$ cat config.mk
export PLATFORM = ihp-sg13g2
export DESIGN_NAME = nibble_serial_add_ctrl
export DESIGN_NICKNAME = d
export VERILOG_FILES = /design/src/rtl/nibble_serial_add_ctrl.sv
export SDC_FILE = /design/constraint.sdc
export NUM_CORES = 1
export LEC_CHECK = 0
export ABC_AREA = 1
export BUFFER_PORTS_ARGS = -buffer_cell sg13g2_buf_2
export CAP_MARGIN = 10
export CELL_PAD_IN_SITES_DETAIL_PLACEMENT = 1
export CELL_PAD_IN_SITES_GLOBAL_PLACEMENT = 1
export CORE_MARGIN = 20
export CORE_UTILIZATION = 40
export DETAILED_ROUTE_END_ITERATION = 12
export GPL_TIMING_DRIVEN = 0
export PLACE_DENSITY = 0.9
export SETUP_SLACK_MARGIN = 0.05
export SLEW_MARGIN = 20
export SYNTH_ARGS = -nofsm -noshare
export SYNTH_HDL_FRONTEND = slang
export SYNTH_SLANG_ARGS = --single-unit
$ cat constraint.sdc
create_clock -name clk -period 1.08 [get_ports clk]
set_clock_uncertainty 0.15 [all_clocks]
set_input_delay 0.216 -clock clk [delete_from_list [all_inputs] [get_ports clk]]
set_output_delay 0.216 -clock clk [all_outputs]
set_load 0.005 [all_outputs]
$ cat src/rtl/nibble_serial_add_ctrl.sv
// nibble_serial_add_ctrl: wide adder built by sequencing one shared external
// 4-bit adder over NIBBLES slices, least-significant nibble first, with the
// carry registered between slices. Optional macro SUBTRACT_EN adds an op_sub
// input that turns the operation into A - B (two's complement, carry_out=1
// meaning no borrow).
module nibble_serial_add_ctrl #(
  parameter int NIBBLES = 4
) (
  input  logic                   clk,
  input  logic                   reset_n,
  input  logic                   start_valid,
  output logic                   start_ready,
  input  logic [4*NIBBLES-1:0]   op_a,
  input  logic [4*NIBBLES-1:0]   op_b,
  input  logic                   carry_in,
`ifdef SUBTRACT_EN
  input  logic                   op_sub,
`endif
  output logic [3:0]             add_a,
  output logic [3:0]             add_b,
  output logic                   add_cin,
  input  logic [3:0]             add_sum,
  input  logic                   add_cout,
  output logic                   result_valid,
  input  logic                   result_ready,
  output logic [4*NIBBLES-1:0]   result_sum,
  output logic                   carry_out,
  output logic                   busy
);

  localparam int W  = 4 * NIBBLES;
  localparam int CW = (NIBBLES > 1) ? $clog2(NIBBLES) : 1;

  typedef enum logic [1:0] {
    S_IDLE = 2'd0,
    S_RUN  = 2'd1,
    S_DONE = 2'd2
  } state_t;

  state_t          r_state;
  state_t          w_next;
  logic            w_accept;
  logic            w_run;
  logic            w_last;
  logic [W-1:0]    r_a;
  logic [W-1:0]    r_b;
  logic [W-1:0]    r_sum;
  logic [W-1:0]    w_sum_shift;
  logic            r_carry;
  logic            w_carry_init;
  logic [CW-1:0]   r_cnt;
  logic [3:0]      w_b_nib;

  assign w_run  = (r_state == S_RUN);
  assign w_last = (r_cnt == CW'(NIBBLES - 1));

  // New sum nibble enters at the top; after NIBBLES shifts nibble 0 sits at the bottom.
  generate
    if (NIBBLES == 1) begin : g_sum_one
      assign w_sum_shift = add_sum;
    end else begin : g_sum_multi
      assign w_sum_shift = {add_sum, r_sum[W-1:4]};
    end
  endgenerate

`ifdef SUBTRACT_EN
  logic r_sub;
  // Subtraction adds the inverted B nibble with a forced carry of 1 into nibble 0.
  assign w_b_nib      = r_sub ? ~r_b[3:0] : r_b[3:0];
  assign w_carry_init = op_sub ? 1'b1 : carry_in;

  // Operation mode is captured only at acceptance.
  always_ff @(posedge clk or negedge reset_n) begin
    if (!reset_n)      r_sub <= 1'b0;
    else if (w_accept) r_sub <= op_sub;
  end
`else
  assign w_b_nib      = r_b[3:0];
  assign w_carry_init = carry_in;
`endif

  // State register.
  always_ff @(posedge clk or negedge reset_n) begin
    if (!reset_n) r_state <= S_IDLE;
    else          r_state <= w_next;
  end

  // Next-state decode; handshake inputs are only honoured in their own state.
  always_comb begin
    w_next   = r_state;
    w_accept = 1'b0;
    case (r_state)
      S_IDLE: begin
        if (start_valid) begin
          w_accept = 1'b1;
          w_next   = S_RUN;
        end
      end
      S_RUN:   if (w_last) w_next = S_DONE;
      S_DONE:  if (result_ready) w_next = S_IDLE;
      default: w_next = S_IDLE;
    endcase
  end

  // Operand/sum shift registers, inter-nibble carry and nibble counter.
  always_ff @(posedge clk or negedge reset_n) begin
    if (!reset_n) begin
      r_a     <= '0;
      r_b     <= '0;
      r_sum   <= '0;
      r_carry <= 1'b0;
      r_cnt   <= '0;
    end else if (w_accept) begin
      r_a     <= op_a;
      r_b     <= op_b;
      r_carry <= w_carry_init;
      r_cnt   <= '0;
    end else if (w_run) begin
      r_a     <= r_a >> 4;
      r_b     <= r_b >> 4;
      r_sum   <= w_sum_shift;
      r_carry <= add_cout;
      if (!w_last) r_cnt <= r_cnt + CW'(1);
    end
  end

  // Outputs decode from state and registers only; the adder sees zeros outside RUN.
  always_comb begin
    start_ready  = (r_state == S_IDLE);
    busy         = (r_state != S_IDLE);
    result_valid = (r_state == S_DONE);
    result_sum   = r_sum;
    carry_out    = r_carry;
    add_a        = w_run ? r_a[3:0] : 4'h0;
    add_b        = w_run ? w_b_nib  : 4'h0;
    add_cin      = w_run ? r_carry  : 1'b0;
  end

endmodule

==> results_dict.tcl, run 1 <==
set metrics [dict create \
    worstMarginPinSlew_ns 0.2388 \
    ys.flop_type "dfrbpq_1" \
    routed-via-count 2608 \
    ant_nets 0 \
    synth_cells 316 \
    tritoncts "built" \
    yosysSeqAreaShare 0.5215 \
    antenna_found_initial 0 \
    fin_crit_sh 1.371 \
    violations "negative setup slack" \
    instances_no_fill 461 \
    synth.avg_cell_area_um2 15.76 \
    clock_latency_ns 0.24 \
    max_clock_freq_mhz 675.2 \
    rsz0062_at_grt "yes" \
    finalSetupViolations 58 \
    drv_slew 0 \
    synth.distinct_cells 18 \
    grt_use_metal2 0.2181 \
    critical_path_class "flip-flop to output port" \
    taps 0 \
    die_w_um 151.6 \
    max_cap_violations 0 \
    diodes 0 \
    fillers 775 \
    pre_cts_slack_ns -0.6176 \
    grt_pass1_wl_um 19760 \
    placed_cells 413 \
    grt_pass1_vias 2691 \
    yosys_warnings 1 \
    drc 0 \
    ys_ff_latch 53 \
    drt_wl_total_um 13860 \
    ff2ff_path_depth 10 \
    p_leak_nw 311.7 \
    fin_ws_ns -0.4011 \
    design_area_um2 7047 \
    drt_pass1_iterations 4 \
    syn_to_final_growth_pct 41.55 \
    io_buffers 69 \
    whs_ns 0.01124 \
    cp-start-kind "flip-flop" \
    metal4_usage 0.004145 \
    fin_crit_ns 1.481 \
    dpl.hpwl_um 8807 \
    final_nets 502 \
    hp-class "input port to flip-flop" \
    whs_path_depth 3 \
    overflow 0 \
    use_metal3 0.1036 \
    numCtsBuffers 9 \
    synth_fp_nets 358 \
    cellPowerDensity_nw_per_um2 1484 \
    outcome "finished with violations" \
    wire_per_inst_um 30.07 \
    most-common-layout-cells "79 x nand2_1, 76 x buf_2, 51 x dfrbpq_1" \
    place_area_um2 5808 \
    drtIter0Drc 198 \
    dieArea_um2 22970 \
    cts.sinks 53 \
    clockBufferDepth 2 \
    fp-row-count 28 \
    worstPathArrival_ns 1.12 \
    ctsHtreeMaxLevel 3 \
    cp-end-kind "output port" \
    drv_fanout 0 \
    max_slew_margin 0.9048 \
    grt_max_degree 9 \
    grt_use_total 0.07775 \
    initial_utilization 0.4224 \
    root_buffer "buf_4" \
    vias_per_cell 5.657 \
    multi_input_area_um2 1883 \
    cp.required_ns 0.71 \
    core_area_um2 11790 \
    clkTransAtPathRegs_ns 0.05 \
    die_y_um 151.6 \
    grt_busiest_layer "Metal2" \
    design.portCount 71 \
    syn_area_um2 4979 \
    vdd_drop_max_mv 34.01 \
    drive_above_1_share 0.3796 \
    final_common_cell "nand2_1" \
    seq_area_um2 2600 \
    gp_congestion 0.5317 \
    report.final.hold_viol_count 0 \
    cp_max_fo 8 \
]
-- report_power, final --
part / total, mW / switching [mW] / internal, mW
registers: 4.36 / 0.406 / 3.96
clock network: 0.758 / 0.441 / 0.316
logic: 5.34 / 2.22 / 3.11
-- area by class of cell --
| cell class | count | share of cell area |
|---|---|---|
| inverter | 35 | 0.02755 |
| sequential | 53 | 0.3690 |
| timing repair buffer | 133 | 0.2428 |
| buffer | 19 | 0.07261 |
| clock inverter | 3 | 0.002317 |
| clock buffer | 9 | 0.01854 |
| multi-input combinational | 209 | 0.2673 |
-- cells in the mapped netlist, types with 4 or more instances --
master	count	area (µm²)
buf_2	8	72.58
dfrbpq_1	53	2596
nand2_2	31	337.5
mux2_1	4	72.58
nor2b_1	27	244.9
buf_8	4	94.35
o21ai_1	24	217.7
nand2_1	84	609.6
nand3_1	32	290.3
inv_1	34	185.1
-- kinds of logic (layout without fill, tap and decap cells) --
group                  Yosys count  in the layout  share of synthesized area
DFF                             53             53                     0.5215
and+or+nand+nor                180            180                     0.3083
buffers and inverters           54            199                     0.1097
AOI/OAI and AO/OA               25             25                    0.04591
muxes                            4              4                    0.01458
-- metal layers --
metal	wire (µm)	vias up
Metal5	1	-
Metal4	707	2
Metal3	4991	79
Metal2	8161	1214
Metal1	-	1313
-- registers in the layout, summed over array words and instances, names as in the netlist --
name and flops:
r_state 2, r_a 16, r_b 16, r_cnt 2, carry_out 1, result_sum 16
-- metrics by stage --
step                      TNS (ns)  total power, mW    util
final                       -11.26            10.46  0.5979
after floorplan                  0            6.375       -
after global routing        -15.01            10.99  0.5979
after global placement      -9.620            7.236  0.4755
after CTS                   -8.542            9.582  0.5687
after detailed placement    -20.16            7.593  0.4928
-- repair_timing --
action / in CTS / in global routing
gates resized for setup: 68 / 32
setup endpoints to repair: 61 / 72
pin swaps: 6 / 4
setup buffers: 18 / 10
hold buffers: 7 / 2
endpoints found under the hold margin: 7 / 2
-- final timing paths --
check | startpoint | endpoint | slack [ns]
min | op_a[14] | r_a[14]$_DFFE_PN0P_ | 0.01
max reg2reg | r_state[0]$_DFFE_PN0P_ | r_state[1]$_DFFE_PN0P_ | -0.27
min in group asynchronous | reset_n | r_a[6]$_DFFE_PN0P_ | 0.15
max in group asynchronous | reset_n | r_b[14]$_DFFE_PN0P_ | 0.09
min reg2reg | r_a[13]$_DFFE_PN0P_ | r_a[13]$_DFFE_PN0P_ | 0.14
max | r_state[0]$_DFFE_PN0P_ | add_b[0] | -0.40
-- worst max-delay path: stages, from the launching register on --
cell	delay (ns)
dfrbpq_2	0.23
buf_8	0.09
buf_16	0.06
nand2_2	0.05
buf_8	0.09
buf_16	0.07
buf_16	0.07
buf_16	0.07
nor2b_1	0.05
buf_2	0.08
(Power assumes the default switching activity.)
==> inputs of run 2 (changes only) <==
--- a/constraint.sdc
+++ b/constraint.sdc
@@ -4,2 +4,2 @@
 set_output_delay 0.216 -clock clk [all_outputs]
-set_load 0.005 [all_outputs]
+set_load 0.02 [all_outputs]
==> run 2 against run 1 <==
  * The run still ends with negative setup slack unresolved
  * Setup slack worse by 0.051 ns
  * Worst hold slack better by 0.023 ns
  * Sequential cell count unchanged
  * Die area did not move
  * Cell area up 5.3%
  * Critical endpoint unchanged
  * Highest routed layer is now Metal4
==> results_dict.tcl, run 2 (synthesis gave the netlist of run 1 again) <==
set metrics [dict create \
    fillers 757 \
    grt_pass1_vias 2675 \
    die_y_um 151.6 \
    path_cells "inv_2 -> buf_8 -> nand2_2 -> buf_8 -> buf_16 -> buf_16 -> buf_16 -> nor2b_1 -> buf_2" \
    ff2ff_path_depth 9 \
    io_buffers 69 \
    worstMarginPinSlew_ns 0.2602 \
    overflow 0 \
    numCtsBuffers 9 \
    clock_latency_ns 0.24 \
    wire_per_inst_um 31.25 \
    fin_crit_ns 1.532 \
    crit_top_cell "buf_16" \
    routed-via-count 2665 \
    outcome "finished with violations" \
    min_from "add_sum[2]" \
    violations "negative setup slack" \
    r2r_start "r_state[1]$_DFFE_PN0P_" \
    holdPathEnd "result_sum[14]$_DFFE_PN0P_" \
    tritoncts "built" \
    fin_crit_sh 1.419 \
    critical_path_class "flip-flop to output port" \
    whs_ns 0.03408 \
    clockBufferDepth 2 \
    cp_max_fo 8 \
    worstPathArrival_ns 1.17 \
    finalSetupViolations 61 \
    instances_no_fill 470 \
    die_w_um 151.6 \
    cts.sinks 53 \
    max_slew_margin 0.8962 \
    drv_slew 0 \
    taps 0 \
    initial_utilization 0.4224 \
    vias_per_cell 5.670 \
    most-common-layout-cells "72 x buf_2, 69 x nand2_1, 51 x dfrbpq_1" \
    ant_nets 0 \
    drt_pass1_iterations 4 \
    rrSetupSlack_ns -0.39 \
    drv_fanout 0 \
    design.portCount 71 \
    syn_to_final_growth_pct 48.98 \
    max_clock_freq_mhz 652.7 \
    pre_cts_slack_ns -0.6412 \
    cellPowerDensity_nw_per_um2 1533 \
    drc 0 \
    p_leak_nw 294.4 \
    final_nets 511 \
    cp.required_ns 0.71 \
    dieArea_um2 22970 \
    cp-start-kind "flip-flop" \
    core_area_um2 11790 \
    slowest_stage "dfrbpq_2" \
    diodes 0 \
    root_buffer "buf_4" \
    cp-end-kind "output port" \
    grt_max_degree 9 \
    placed_cells 413 \
    clkTransAtPathRegs_ns 0.05 \
    gp_congestion 0.5317 \
    report.final.hold_viol_count 0 \
    dpl.hpwl_um 8807 \
    max_cap_violations 0 \
    grt_pass1_wl_um 19910 \
    vdd_drop_max_mv 18.03 \
    grt_use_total 0.07848 \
    rsz0062_at_grt "yes" \
    ctsHtreeMaxLevel 3 \
    r2r-end "r_state[0]$_DFFE_PN0P_" \
    antenna_found_initial 0 \
    final_common_cell "buf_2" \
    cpPeakStageDelay_ns 0.20 \
    drtIter0Drc 174 \
    whs_path_depth 2 \
    setup_tns_ns -13.89 \
    fin_ws_ns -0.4520 \
    drt_wl_total_um 14690 \
    hp-class "input port to flip-flop" \
    fp-row-count 28 \
    drive_above_1_share 0.4170 \
]
==> run 2: critical path: cells and delay by family, from the launching register on <==
family	cells	cell delay, ns
AND/OR/NAND/NOR	2	0.14
flip-flops	1	0.20
buffers and inverters	7	0.57
==> run 2: worst max path at each step <==
stage,from,to,slack (ns),cells past startpoint
2_1_floorplan,r_state[0]$_DFFE_PN0P_,add_a[0],0.0008,5
3_3_place_gp,reset_n,r_b[1]$_DFFE_PN0P_,-0.18,1
3_5_place_dp,r_state[0]$_DFFE_PN0P_,add_a[2],-0.64,9
4_1_cts,r_state[0]$_DFFE_PN0P_,add_a[2],-0.39,9
5_1_grt,r_state[0]$_DFFE_PN0P_,add_b[0],-0.53,9
6_report,r_state[1]$_DFFE_PN0P_,add_b[0],-0.45,9
==> run 2: metal layers <==
layer / GRT usage / routed length, µm / vias up
Metal1: - / - / 1320
Metal2: 0.2195 / 8503 / 1240
Metal3: 0.1060 / 5105 / 105
Metal4: 0.002961 / 1079 / 0
Metal5: 0 / 0 / -
==> run 2: through the flow <==
step             util  cell area, µm²  total power, mW
2_1_floorplan       -            4979            6.641
4_1_cts        0.5742            6768            9.956
5_1_grt        0.6293            7417            11.88
3_5_place_dp   0.4928            5808            7.862
6_report       0.6293            7417            11.37
3_3_place_gp   0.4755            5605            7.506
==> run 2: report_power, final <==
group	total, mW	internal, mW	switching [mW]
logic	6.24	3.56	2.68
registers	4.37	3.96	0.411
clock network	0.760	0.316	0.444
total	11.4	7.83	3.53
==> run 2: what timing repair did <==
action	CTS	global route
hold buffers	7	4
hold endpoints to repair	7	4
setup buffers	21	16
setup endpoints to repair	61	72
resized for setup	71	61
pin swaps	6	12
==> run 2: cell type report <==
| class | count | area [µm²] | area share |
|---|---|---|---|
| flip-flops and latches | 53 | 2600 | 0.3505 |
| repair buffers | 143 | 2045 | 0.2757 |
| multi-input cells | 209 | 1941 | 0.2617 |
| plain buffers | 18 | 479.0 | 0.06458 |
| inverters | 35 | 205.0 | 0.02764 |
| clock buffers | 9 | 130.6 | 0.01761 |
| clock inverters | 3 | 16.33 | 0.002202 |
==> inputs of run 3 (changes only) <==
- CORE_MARGIN: 20 -> unset
==> run 3 against run 2 <==
  * The flow still finishes with violations (negative setup slack)
  * Non-clock buffer count grew 4
  * First-iteration DRC count is 20% higher
  * Worst hold slack got worse by 0.014 ns
  * Setup slack improved by 0.047 ns
  * Clock-buffer cell count unchanged
  * Critical path depth did not move
  * Cell count increased by 0.85%
  * Cell area rose by 4.7%
  * Clock power grew 7.5%
  * Largest cell class is now buffers
==> results_dict.tcl, run 3 (synthesis gave the netlist of run 1 again) <==
set metrics [dict create \
    outcome "finished with violations" \
    violations "negative setup slack" \
    root_buffer "buf_4" \
    max_clock_freq_mhz 673.4 \
    die_y_um 146.6 \
    drive_above_1_share 0.4768 \
    clkTransAtPathRegs_ns 0.06 \
    cellPowerDensity_nw_per_um2 1584 \
    wire_per_inst_um 33.69 \
    ctsHtreeMaxLevel 3 \
    vdd_drop_max_mv 19.94 \
    grt_pass1_wl_um 23030 \
    syn_to_final_growth_pct 55.94 \
    seq_area_um2 2602 \
    fin_ws_ns -0.4049 \
    cp.required_ns 0.71 \
    drc 0 \
    rrSetupSlack_ns -0.33 \
    p_leak_nw 306.2 \
    r2r_start "r_state[1]$_DFFE_PN0P_" \
    grt_use_total 0.09904 \
    r2r-end "r_a[11]$_DFFE_PN0P_" \
    routed-via-count 2750 \
    clockBufferDepth 2 \
    worstMarginPinSlew_ns 0.2711 \
    drv_slew 0 \
    design.portCount 71 \
    whs_path_depth 3 \
    dieArea_um2 21480 \
    holdPathEnd "r_b[14]$_DFFE_PN0P_" \
    numCtsBuffers 9 \
    vias_per_cell 5.802 \
    initial_utilization 0.4096 \
    max_slew_margin 0.8919 \
    finalSetupViolations 64 \
    fin_crit_sh 1.375 \
    die_w_um 146.6 \
    grt_max_degree 9 \
    cp_max_fo 3 \
    final_core_util 0.6388 \
    drtIter0Drc 209 \
    final_common_cell "buf_2" \
    hp-class "input port to flip-flop" \
    overflow 0 \
    report.final.hold_viol_count 0 \
    setup_tns_ns -18.71 \
    critical_path_class "flip-flop to output port" \
    drv_fanout 0 \
    worstPathArrival_ns 1.12 \
    drt_wl_total_um 15970 \
    total_power_mw 12.30 \
    fp-row-count 29 \
    cp-end-kind "output port" \
    cp-start-kind "flip-flop" \
    fin_crit_ns 1.485 \
    final_nets 515 \
    gp_congestion 0.5009 \
    clock_latency_ns 0.24 \
    design_area_um2 7764 \
    cts.sinks 53 \
    multi_input_area_um2 2034 \
    fillers 758 \
    grt_pass1_vias 2877 \
    dpl.hpwl_um 8934 \
    core_area_um2 12150 \
    taps 0 \
    most-common-layout-cells "73 x buf_2, 72 x nand2_2, 50 x dfrbpq_1" \
    io_buffers 69 \
    rsz0062_at_grt "yes" \
    whs_ns 0.02058 \
    diodes 0 \
    drt_pass1_iterations 4 \
    max_cap_violations 0 \
    min_from "op_b[14]" \
    place_area_um2 5808 \
    antenna_found_initial 0 \
    ff2ff_path_depth 12 \
    ant_nets 0 \
    tritoncts "built" \
]
run 3: routing by layer:
| layer | wire (µm) | global-route usage | up-vias |
|---|---|---|---|
| Metal2 | 9878 | 0.2985 | 1323 |
| Metal5 | 0 | 0 | - |
| Metal4 | 647 | 0.0004304 | 0 |
| Metal3 | 5441 | 0.1200 | 89 |
| Metal1 | - | - | 1338 |
run 3: how the worst max path moves through the flow:
stage	start	end	slack [ns]	cells past startpoint
final	r_state[0]$_DFFE_PN0P_	add_a[1]	-0.40	9
after detailed placement	r_state[0]$_DFFE_PN0P_	add_cin	-0.66	9
after floorplan	r_state[0]$_DFFE_PN0P_	add_a[0]	0.0008	5
after CTS	r_state[0]$_DFFE_PN0P_	add_a[2]	-0.37	9
after global routing	r_state[0]$_DFFE_PN0P_	add_a[1]	-0.47	9
after global placement	reset_n	r_b[0]$_DFFE_PN0P_	-0.18	1
run 3: area by class of cell:
class | count | share of cell area
Buffer | 19 | 0.08086
Sequential cell | 53 | 0.3351
Clock buffer | 9 | 0.01683
Inverter | 35 | 0.02711
Timing Repair Buffer | 146 | 0.2760
Multi-Input combinational cell | 209 | 0.2620
Clock inverter | 3 | 0.002103
run 3: critical path, cell delays in order, from the launching register on:
cell and delay, ns:
dfrbpq_2 0.21, buf_8 0.08, buf_16 0.06, nand2_2 0.05
buf_8 0.08, buf_16 0.07, buf_16 0.07, buf_1 0.07
nor2b_2 0.08, buf_8 0.09
run 3: where the power goes:
part           switching [mW]  internal [mW]
Sequential              0.442           3.96
Combinational            2.99           4.09
Clock                   0.499          0.318
run 3: repair_timing:
item                       CTS  global route
gates resized for setup    150            38
hold buffers                 1             7
setup endpoints to repair   76            65
pin swaps                   15             4
setup buffers               34            12
hold endpoints to repair     1             7
run 3: stage by stage:
stage	instances	setup slack, ns
floorplan	316	0.0007848
global placement	385	-0.1801
detailed placement	413	-0.6630
CTS	460	-0.3741
global route	474	-0.4652
finish	474	-0.4049
